<file path="src/rtl/seq_multiplier_if.sv">
// Start/busy/done handshake between the ALU controller (master) and the
// sequential multiplier (slave).
interface seq_multiplier_if #(
    parameter int unsigned WIDTH = 4
) ();
    logic                 start;
    logic                 signed_mode;
    logic [WIDTH-1:0]     a;
    logic [WIDTH-1:0]     b;
    logic                 busy;
    logic                 done;
    logic [2*WIDTH-1:0]   product;

    modport master (
        output start, signed_mode, a, b,
        input  busy, done, product
    );

    modport slave (
        input  start, signed_mode, a, b,
        output busy, done, product
    );
endinterface

</file>
<file path="src/rtl/seq_multiplier.sv">
// Sequential shift-add multiplier: one multiplier bit per clock on operand
// magnitudes, sign applied to the accumulated result on the last step.
module seq_multiplier #(
    parameter int unsigned WIDTH = 4
) (
    input  logic           clk,
    input  logic           rst,
    seq_multiplier_if.slave bus
);
    localparam int unsigned PW = 2 * WIDTH;
    localparam int unsigned CW = $clog2(WIDTH);

    localparam logic [1:0] S_IDLE = 2'd0;
    localparam logic [1:0] S_RUN  = 2'd1;
    localparam logic [1:0] S_FIN  = 2'd2;

    logic [1:0]       r_state,   w_state_nxt;
    logic [WIDTH-1:0] r_mcand,   w_mcand_nxt;
    logic [WIDTH-1:0] r_mplier,  w_mplier_nxt;
    logic             r_neg,     w_neg_nxt;
    logic [PW-1:0]    r_acc,     w_acc_nxt;
    logic [PW-1:0]    r_product, w_product_nxt;
    logic [CW-1:0]    r_count,   w_count_nxt;
    logic             r_busy;
    logic             r_done;
    logic [PW-1:0]    w_sum;
    logic             w_last;

    assign w_sum  = r_acc + (r_mplier[0] ? (PW'(r_mcand) << r_count) : PW'(0));
    assign w_last = (r_count == CW'(WIDTH - 1));

    // Next-state and datapath update; FIN accepts a new start exactly like IDLE.
    always_comb begin
        w_state_nxt   = r_state;
        w_mcand_nxt   = r_mcand;
        w_mplier_nxt  = r_mplier;
        w_neg_nxt     = r_neg;
        w_acc_nxt     = r_acc;
        w_product_nxt = r_product;
        w_count_nxt   = r_count;
        case (r_state)
            S_RUN: begin
                w_acc_nxt    = w_sum;
                w_mplier_nxt = r_mplier >> 1;
                w_count_nxt  = r_count + CW'(1);
                if (w_last) begin
                    w_state_nxt   = S_FIN;
                    w_product_nxt = r_neg ? (~w_sum + PW'(1)) : w_sum;
                end
            end
            S_IDLE, S_FIN: begin
                w_state_nxt = S_IDLE;
                if (bus.start) begin
                    w_state_nxt  = S_RUN;
                    w_mcand_nxt  = (bus.signed_mode && bus.a[WIDTH-1]) ? (~bus.a + WIDTH'(1)) : bus.a;
                    w_mplier_nxt = (bus.signed_mode && bus.b[WIDTH-1]) ? (~bus.b + WIDTH'(1)) : bus.b;
                    w_neg_nxt    = bus.signed_mode & (bus.a[WIDTH-1] ^ bus.b[WIDTH-1]);
                    w_acc_nxt    = '0;
                    w_count_nxt  = '0;
                end
            end
            default: w_state_nxt = S_IDLE;
        endcase
    end

    always_ff @(posedge clk or posedge rst) begin
        if (rst) begin
            r_state   <= S_IDLE;
            r_mcand   <= '0;
            r_mplier  <= '0;
            r_neg     <= 1'b0;
            r_acc     <= '0;
            r_product <= '0;
            r_count   <= '0;
            r_busy    <= 1'b0;
            r_done    <= 1'b0;
        end else begin
            r_state   <= w_state_nxt;
            r_mcand   <= w_mcand_nxt;
            r_mplier  <= w_mplier_nxt;
            r_neg     <= w_neg_nxt;
            r_acc     <= w_acc_nxt;
            r_product <= w_product_nxt;
            r_count   <= w_count_nxt;
            r_busy    <= (w_state_nxt == S_RUN);
            r_done    <= (w_state_nxt == S_FIN);
        end
    end

    assign bus.busy    = r_busy;
    assign bus.done    = r_done;
    assign bus.product = r_product;
endmodule

</file>
<file path="src/flat_wrapper.sv">
// flat-port wrapper written by rule: the top's interface ports become plain ports
module seq_multiplier_flat 
#(
    parameter int unsigned WIDTH = 4
)
  (clk, rst, bus_start, bus_signed_mode, bus_a, bus_b, bus_busy, bus_done, bus_product);
  seq_multiplier_if #(.WIDTH(WIDTH)) bus_i ();
  input  logic clk;
  input  logic rst;
  input wire logic [$bits(bus_i.start)-1:0] bus_start;
  input wire logic [$bits(bus_i.signed_mode)-1:0] bus_signed_mode;
  input wire logic [$bits(bus_i.a)-1:0] bus_a;
  input wire logic [$bits(bus_i.b)-1:0] bus_b;
  output wire logic [$bits(bus_i.busy)-1:0] bus_busy;
  output wire logic [$bits(bus_i.done)-1:0] bus_done;
  output wire logic [$bits(bus_i.product)-1:0] bus_product;
  assign bus_i.start = bus_start;
  assign bus_i.signed_mode = bus_signed_mode;
  assign bus_i.a = bus_a;
  assign bus_i.b = bus_b;
  assign bus_busy = bus_i.busy;
  assign bus_done = bus_i.done;
  assign bus_product = bus_i.product;
  seq_multiplier #(.WIDTH(WIDTH)) u_core (.clk(clk), .rst(rst), .bus(bus_i));
endmodule
</file>
<file path="config.mk">
export PLATFORM = asap7
export DESIGN_NAME = seq_multiplier_flat
export DESIGN_NICKNAME = d
export VERILOG_FILES = /design/src/rtl/seq_multiplier_if.sv /design/src/rtl/seq_multiplier.sv /design/src/flat_wrapper.sv
export SDC_FILE = /design/constraint.sdc
export NUM_CORES = 1
export LEC_CHECK = 0
export BUFFER_PORTS_ARGS = -buffer_cell BUFx2_ASAP7_75t_R
export CAP_MARGIN = 20
export CORE_MARGIN = 1
export CORE_UTILIZATION = 56
export CORNER = TC
export DETAILED_ROUTE_END_ITERATION = 12
export GPL_TIMING_DRIVEN = 0
export HOLD_SLACK_MARGIN = 8.0
export PLACE_DENSITY_LB_ADDON = 0.25
export SETUP_SLACK_MARGIN = 50.0
export SYNTH_ARGS = -nofsm -noshare
export SYNTH_HDL_FRONTEND = slang
export SYNTH_SLANG_ARGS = --single-unit
</file>
<file path="constraint.sdc">
# times in ps, capacitances in fF
create_clock -name clk -period 1000 [get_ports clk]
set_input_delay 0 -clock clk [delete_from_list [all_inputs] [get_ports clk]]
set_output_delay 0 -clock clk [all_outputs]
set_load 5 [all_outputs]
</file>
==> impl_metrics.yaml, run 1 <==
outcome:
  status: "finished, final reports clean"
yosys:
  avgSynthCellArea_um2: 0.138
  synth_cell_type_count: 39
  synth_top_flop_cell: "DFFASRHQNx1"
  synth_top_area_share: 0.339
  yosysWarningCount: 1
  synth_seq_cells: 29
  syn_inst: 235
  synth_top_cell_by_area: "DFFASRHQNx1"
  synth_area_um2: 32.5
  ys_top_cells_by_area: "DFFASRHQNx1 34%, AO21x1 6.5%, XNOR2x2 6.4%"
  ys_async_sr_fraction: 1.00
  yosysSeqAreaShare: 0.339
setup_path:
  crit_path_cell_trace: "AND2x4 -> AO21x2 -> OR2x2 -> BUFx2 -> FAx1 -> FAx1 -> INVx1 -> OR4x1 -> AND3x1 -> OR5x1 -> AO31x2 -> OA31x2 -> XNOR2x1 -> OA21x2"
  cpMostUsedCell: "FAx1"
  critical_path_required_ps: 1034
  startpoint_type: "flip-flop"
  slowest_delay_ps: 90
  cpMaxStageDelayCell: "DFFASRHQNx1"
  crit_arrival_ps: 615
  path_max_fanout: 6
  cp-end-kind: "flip-flop"
  worstSetupPathType: "reg2reg"
clock_tree:
  cts_tree: "done"
  cts.sinks: 29
  cts_buffers: 5
  clk_latency_ps: 52
  clk_pin_slew_worst_paths_ps: 32
  cts-root-buf: "BUFx2"
  cts_max_path_buffers: 2
  cts_resized: 0
  cts-htree-levels: 2
power_and_ir_drop:
  seq_power_share: 0.228
  p_switching_w: 0.000135
  pwr-share-clk: 0.087
  power_density_mw_per_mm2: 7660
  leakage_nw: 26.7
  p_sw_frac: 0.447
  peakVddDrop_uv: 1740
  p_int_w: 0.000166
  combPwrFrac: 0.685
min_path:
  hp-class: "in2reg"
place:
  hpwl_um: 446
  gp_congestion: 0.537
  io_buffers: 21
  place_area_um2: 36.8
sta:
  fmax_ghz: 1.72
  tns_ps: 0
  rsz0062_at_grt: "false"
  clock_skew_ps: 5.20
  hold_viol: 0
  setup_viol: 0
  worst_pin_slew_ps: 247
  fin_crit_ps: 581
  slew_viol_final: 0
  max_slew_margin: 0.228
  period_share: 0.581
routing:
  routed-via-count: 2453
  drt_iter0_markers: 39
  wl_per_cell_um: 1.68
  wl_m2_um: 212
  drc_errors: 0
  drt.antenna.violating_nets: 0
  wl_m4_um: 61
  via_per_inst: 6.65
  firstDrtPassIters: 4
  drt-total-wl_um: 619
  m3_length_um: 326
global_routing:
  grt_pass1_vias: 2352
  grt.overflow.total: 0
  grt_max_degree: 30
  track_usage: 0.0908
  grt_first_pass_wirelength_mm: 1.04
floorplan:
  dieArea_um2: 92.4
  top_level_ports: 22
  die-height_um: 9.61
  die_w_um: 9.61
  rows: 27
  start_util: 0.589
  core-area_um2: 55.1
final_layout:
  drive_gt1_frac: 0.394
  n_fill_cell: 287
  final_nets: 328
  post-route-util: 0.713
  area_growth_pct: 21.1
  design_area_um2: 39.3
  diodes: 0
job:
  cap_violations: 0
## state kept, by name, summed over array words and instances (netlist names)
name,count
u_core.bus.product,8
u_core.r_mplier,4
u_core.bus.done,1
u_core.r_count,2
u_core.r_mcand,4
u_core.r_neg,1
u_core.r_acc,8
u_core.r_state,1
## cell usage in the layout, fill, tap and decap left out, drive strengths merged, types with 3 or more instances in the layout
master	Yosys	final
AND2	8	8
AND3	12	12
AND4	3	3
AO21	25	25
AO211	5	5
AO32	7	7
BUF	8	59
DFFASRHQN	29	29
INV	30	31
NAND2	18	18
NOR2	4	4
OA21	12	12
OA211	6	6
OA22	3	3
OAI21	5	5
OAI22	4	4
OR2	5	5
OR3	15	15
TIEHI	1	29
XNOR2	14	14
XOR2	4	4
## what timing repair did
| item | in CTS | in global routing |
|---|---|---|
| setup buffers | 0 | 0 |
| endpoints found under the hold margin | 15 | 0 |
| hold buffers | 23 | 0 |
## power by group through the flow
| stage | Clock [W] | Combinational, W | Sequential, W |
|---|---|---|---|
| 2_1_floorplan | 0 | 0.000179 | 0.0000679 |
| 3_3_place_gp | 0 | 0.000200 | 0.0000695 |
| 3_5_place_dp | 0 | 0.000202 | 0.0000699 |
| 4_1_cts | 0.0000265 | 0.000206 | 0.0000687 |
| 5_1_grt | 0.0000272 | 0.000215 | 0.0000696 |
| 6_report | 0.0000262 | 0.000206 | 0.0000686 |
## worst paths after layout
check	start	cells after the start	slack, ps	to
max	u_core.r_mcand[1]	14	419	u_core.bus.product[7]
min reg2reg	u_core.r_mplier[2]	1	55	u_core.r_mplier[2]
min	bus_a[3]	4	10	u_core.r_neg
min in group asynchronous	rst	3	25	u_core.bus.product[0]
max in group asynchronous	rst	3	932	u_core.r_acc[7]
max reg2reg	u_core.r_mcand[1]	14	419	u_core.bus.product[7]
## cells in the mapped netlist, drive strengths merged (5+ instances only)
master     number
XNOR2          14
AO211           5
OA21           12
OR3            15
INV            30
NAND2          18
AO21           25
BUF             8
AND3           12
DFFASRHQN      29
AND2            8
OA211           6
OR2             5
OAI21           5
AO32            7
## worst max-delay path: cells and delay by family (launching register included)
family                     cells  cell delay (ps)
buffers and inverters          2               48
DFF                            1               90
and+or+nand+nor                5              176
adders and majority gates      2              125
xor gates and xnor gates       1               13
AOI/OAI and AO/OA              4              110
## layer usage
| metal | part of all wire | GRT usage |
|---|---|---|
| M7 | 0 | 0 |
| M6 | 0 | 0 |
| M5 | 0.031 | 0.0291 |
| M4 | 0.099 | 0.0287 |
| M3 | 0.53 | 0.196 |
| M2 | 0.34 | 0.187 |
## stage by stage
| step | hold WS, ps | cells | total power, W | setup slack [ps] |
|---|---|---|---|---|
| floorplan | 10.1 | 263 | 0.000247 | 460 |
| global placement | 32.9 | 338 | 0.000269 | 430 |
| CTS | 8.21 | 369 | 0.000301 | 420 |
| finish | 10.4 | 369 | 0.000301 | 419 |
| global route | 8.33 | 369 | 0.000312 | 400 |
| detailed placement | 33.0 | 338 | 0.000271 | 428 |
## logic make-up after synthesis
family                     synth area share
AOI/OAI and AO/OA                     0.294
and+or+nand+nor                       0.195
xor gates and xnor gates             0.0894
buffers and inverters                0.0647
other                               0.00135
DFF                                   0.339
adders and majority gates            0.0166
## layout make-up
cell class	instances	area, um2	share of cell area
multi-input combinational	167	19.3	0.491
sequential	29	11.0	0.280
timing repair buffer	44	3.21	0.0816
tap	54	1.57	0.0401
inverter	30	1.37	0.0349
tie	29	1.27	0.0323
clock buffer	7	0.744	0.0189
buffer	8	0.729	0.0185
clock inverter	1	0.102	0.00260
(Power assumes the default switching activity.)
==> inputs of run 2 (changes only) <==
clock period = 570 ps   (was 1000 ps; I/O delays follow)
==> impl_metrics.yaml, run 2 (synthesis results as in run 1) <==
global_routing:
  use_m3: 0.194
  grtUsagem4: 0.0274
  busiest_layer: "M3"
  grt_first_pass_wirelength_mm: 1.05
  grt_pass1_vias: 2312
  grt.overflow.total: 0
  grt_max_degree: 30
  track_usage: 0.0909
  grtUsagem2: 0.193
power_and_ir_drop:
  power_density_mw_per_mm2: 13600
  peakVddDrop_uv: 2880
  leakage_nw: 28.2
job:
  cap_violations: 0
final_layout:
  final_cells: 380
  area_growth_pct: 24.3
  final_common_cell: "BUFx2"
  n_fill_cell: 266
  final_nets: 339
  seqCellArea_um2: 11.0
  multi_input_area_um2: 19.3
  drive_gt1_frac: 0.417
  diodes: 0
  final_cell_mix: "55 x BUFx2, 29 x INVx1, 29 x DFFASRHQNx1, 29 x TIEHIx1, 24 x AO21x1"
place:
  hpwl_um: 444
  dpl.cell_count: 338
  gp_congestion: 0.529
  io_buffers: 21
sta:
  rsz0062_at_grt: "true"
  worst_pin_slew_ps: 250
  clock_skew_ps: 6.32
  hold_viol: 0
  period_share: 0.959
  slew_viol_final: 0
  tns_ps: 0
  setup_viol: 0
  fmax_ghz: 1.83
  fin_crit_ps: 547
  max_slew_margin: 0.219
floorplan:
  core-area_um2: 55.1
  die_w_um: 9.61
  top_level_ports: 22
  start_util: 0.589
  dieArea_um2: 92.4
  die-height_um: 9.61
  rows: 27
outcome:
  status: "finished, final reports clean"
setup_path:
  worstSetupPathType: "reg2reg"
  path_max_fanout: 4
  critical_path_required_ps: 604
  cp-end-kind: "flip-flop"
  startpoint_type: "flip-flop"
  crit_arrival_ps: 580
clock_tree:
  cts_max_path_buffers: 2
  cts_tree: "done"
  clk_pin_slew_worst_paths_ps: 32
  cts-htree-levels: 2
  clk_latency_ps: 53
  cts.sinks: 29
  cts-root-buf: "BUFx2"
  cts_buffers: 5
min_path:
  hp-class: "in2reg"
routing:
  wl_m4_um: 69
  via_per_inst: 6.65
  drt.antenna.violating_nets: 0
  m3_length_um: 328
  drt_iter0_markers: 51
  wl_per_cell_um: 1.65
  firstDrtPassIters: 3
  drt-total-wl_um: 628
  drc_errors: 0
  wl_m2_um: 217
  routed-via-count: 2527
## run 2: worst paths after layout
kind	from	endpoint	slack, ps	depth (start not counted)
setup reg to reg	u_core.r_count[0]	u_core.bus.product[7]	23	16
hold / removal	bus_start	u_core.r_mcand[1]	12	4
setup / recovery	u_core.r_count[0]	u_core.bus.product[7]	23	16
hold reg to reg	u_core.r_mplier[2]	u_core.r_mplier[2]	55	1
min in group asynchronous	rst	u_core.bus.product[2]	25	3
max in group asynchronous	rst	u_core.r_acc[5]	501	3
## run 2: routing by layer
layer / part of all wire / vias up
M7: 0 / -
M6: 0 / 0
M5: 0.021 / 0
M4: 0.11 / 14
M3: 0.52 / 151
M2: 0.35 / 1389
M1: - / 973
## run 2: worst max-delay path, stage by stage, from the launching register on
cell	delay, ps
DFFASRHQNx1	69
BUFx6f	27
AND2x4	20
AO21x2	26
OR2x2	25
BUFx6f	18
FAx1	37
FAx1	84
BUFx3	28
AND3x1	26
NAND2x1	11
AND3x1	20
OR5x1	44
AO31x2	28
OA31x2	27
XNOR2x1	13
OA21x2	22
## run 2: area by class of cell
class / instances / share of cell area
well taps: 54 / 0.0390
flip-flops and latches: 29 / 0.272
clock inverters: 1 / 0.00253
plain buffers: 8 / 0.0199
tie cells: 29 / 0.0314
clock buffers: 7 / 0.0184
repair buffers: 55 / 0.103
inverters: 30 / 0.0340
multi-input cells: 167 / 0.479
## run 2: power breakdown
part | total (W) | internal (W) | switching, W
Combinational | 0.000385 | 0.000189 | 0.000195
Sequential | 0.000119 | 0.0000965 | 0.0000224
Clock | 0.0000463 | 0.0000232 | 0.0000232
Total | 0.000550 | 0.000309 | 0.000241
## run 2: metrics by stage
stage	instance area [um2]	utilization	hold slack (ps)	total power (W)	worst slack (ps)
floorplan	33.8	-	10.1	0.000434	35.8
global placement	36.9	0.669	33.4	0.000474	5.49
detailed placement	36.9	0.669	33.5	0.000477	0.346
CTS	40.3	0.730	10.7	0.000548	29.6
global route	40.3	0.732	11.4	0.000570	3.53
finish	40.3	0.732	11.8	0.000550	23.2
## run 2: what timing repair did
| action | 4_1_cts | 5_1_grt |
|---|---|---|
| setup buffers | 9 | 1 |
| hold buffers | 24 | 0 |
| pin swaps | 6 | 6 |
| gates resized for setup | 1 | 0 |
| endpoints found under the setup margin | 3 | 3 |
| hold endpoints to repair | 19 | 0 |
==> inputs of run 3 (changes only) <==
--- a/config.mk
+++ b/config.mk
@@ -7,5 +7,4 @@
 export LEC_CHECK = 0
 export BUFFER_PORTS_ARGS = -buffer_cell BUFx2_ASAP7_75t_R
-export CAP_MARGIN = 20
 export CORE_MARGIN = 1
 export CORE_UTILIZATION = 56
==> constraint.sdc (replaced) <==
# times in ps, capacitances in fF
create_clock -name clk -period 570 [get_ports clk]
set_input_delay 57 -clock clk [delete_from_list [all_inputs] [get_ports clk]]
set_output_delay 57 -clock clk [all_outputs]
set_load 5 [all_outputs]
==> impl_metrics.yaml, run 3 (synthesis results as in run 1) <==
power_and_ir_drop:
  power_density_mw_per_mm2: 14100
  peakVddDrop_uv: 2870
  leakage_nw: 26.5
final_layout:
  design_area_um2: 38.6
  drive_gt1_frac: 0.371
  final_cell_mix: "31 x BUFx2, 29 x INVx1, 29 x DFFASRHQNx1, 29 x TIEHIx1, 24 x AO21x1"
  diodes: 0
  multi_input_area_um2: 19.3
  seqCellArea_um2: 11.0
  final_common_cell: "BUFx2"
  area_growth_pct: 18.9
  final_nets: 315
  n_fill_cell: 294
  post-route-util: 0.700
  final_cells: 356
sta:
  setup_viol: 0
  period_share: 0.960
  hold_viol: 0
  fin_crit_ps: 547
  max_slew_margin: 0.238
  slew_viol_final: 0
  rsz0062_at_grt: "true"
  clock_skew_ps: 6.03
  tns_ps: 0
  fmax_ghz: 1.83
  hold_slack_ps: 28.7
  worst_pin_slew_ps: 244
routing:
  drc_errors: 0
  drt_iter0_markers: 51
  wl_per_cell_um: 1.65
  routed-via-count: 2385
  firstDrtPassIters: 3
  drt-total-wl_um: 589
  via_per_inst: 6.70
  drt.antenna.violating_nets: 0
global_routing:
  grt_max_degree: 30
  grt_first_pass_wirelength_um: 975
  grt.overflow.total: 0
  grt_pass1_vias: 2179
  track_usage: 0.0852
clock_tree:
  cts.sinks: 29
  cts_tree: "done"
  cts_max_path_buffers: 2
  cts-root-buf: "BUFx2"
  clk_latency_ps: 53
  cts_buffers: 5
  clk_pin_slew_worst_paths_ps: 31
  cts-htree-levels: 2
floorplan:
  core-area_um2: 55.1
  rows: 27
  start_util: 0.589
  top_level_ports: 22
  die_w_um: 9.61
  dieArea_um2: 92.4
  die-height_um: 9.61
place:
  io_buffers: 21
  gp_congestion: 0.529
  dpl.cell_count: 338
  hpwl_um: 444
  place_area_um2: 36.9
setup_path:
  cpMaxStageDelayCell: "FAx1"
  worstReg2RegEnd: "u_core.bus.product[7]"
  slowest_delay_ps: 85
  cp-end-kind: "flip-flop"
  crit_arrival_ps: 582
  r2r_cells: 16
  critical_path_required_ps: 604
  worstSetupPathType: "reg2reg"
  startpoint_type: "flip-flop"
  reg2reg_slack_ps: 23
  path_max_fanout: 4
  crit_path_cell_trace: "BUFx6f -> AND2x4 -> AO21x2 -> OR2x2 -> BUFx6f -> FAx1 -> FAx1 -> BUFx3 -> AND3x1 -> NAND2x1 -> AND3x1 -> OR5x1 -> AO31x2 -> OA31x2 -> XNOR2x1 -> OA21x2"
  timing.rr.start: "u_core.r_count[0]"
min_path:
  hold_path_depth: 2
  hp-class: "in2reg"
  hold_end: "u_core.r_mplier[3]"
  hp-start: "bus_b[3]"
outcome:
  status: "finished, final reports clean"
job:
  cap_violations: 0
run 3: cell count changes in the layout (fill, tap and decap cells not counted):
cell / change
BUFx2: -24
run 3: worst max path at each step:
stage	start	depth (start not counted)	endpoint
final	u_core.r_count[0]	16	u_core.bus.product[7]
after CTS	u_core.r_count[0]	16	u_core.bus.product[7]
after detailed placement	u_core.r_mcand[1]	14	u_core.bus.product[7]
after floorplan	u_core.r_count[0]	15	u_core.bus.product[7]
after global placement	u_core.r_mcand[1]	14	u_core.bus.product[7]
after global routing	u_core.r_count[0]	16	u_core.bus.product[7]
run 3: area by class of cell:
| cell class | count | area share |
|---|---|---|
| multi-input combinational | 167 | 0.501 |
| sequential | 29 | 0.285 |
| timing repair buffer | 31 | 0.0623 |
| tap | 54 | 0.0408 |
| inverter | 30 | 0.0355 |
| tie | 29 | 0.0329 |
| buffer | 8 | 0.0208 |
| clock buffer | 7 | 0.0193 |
| clock inverter | 1 | 0.00264 |
run 3: repair_timing:
action                                  CTS  global route
pin swaps                                 6             6
hold buffers                              0             0
endpoints found under the setup margin    3             3
setup buffers                             9             1
cloned                                    0             0
gates resized for setup                   1             0
run 3: critical path, delay by kind of cell (launching register included):
kind | cells | cell delay, ps
XOR/XNOR | 1 | 13
buffers and inverters | 3 | 73
flip-flops | 1 | 69
adder cells (fa/ha/maj) | 2 | 123
AND/OR/NAND/NOR | 6 | 146
AO/OA/AOI/OAI | 4 | 103
run 3: metal layers:
layer	global-route usage	vias up	wire length (um)
M6	0	0	0
M7	0	-	0
M3	0.178	111	306
M4	0.0278	14	62
M5	0.0262	0	13
M2	0.182	1335	206
M1	-	925	-
run 3: per-stage QoR:
step,worst slack (ps),total power [W]
2_1_floorplan,35.8,0.000434
3_3_place_gp,5.49,0.000474
3_5_place_dp,0.346,0.000477
4_1_cts,29.6,0.000542
5_1_grt,3.52,0.000564
6_report,22.8,0.000544
run 3: power by group:
group	switching (W)	internal [W]	leakage (nW)
registers	0.0000225	0.0000965	4.95
clock network	0.0000232	0.0000232	1.01
logic	0.000194	0.000185	20.5
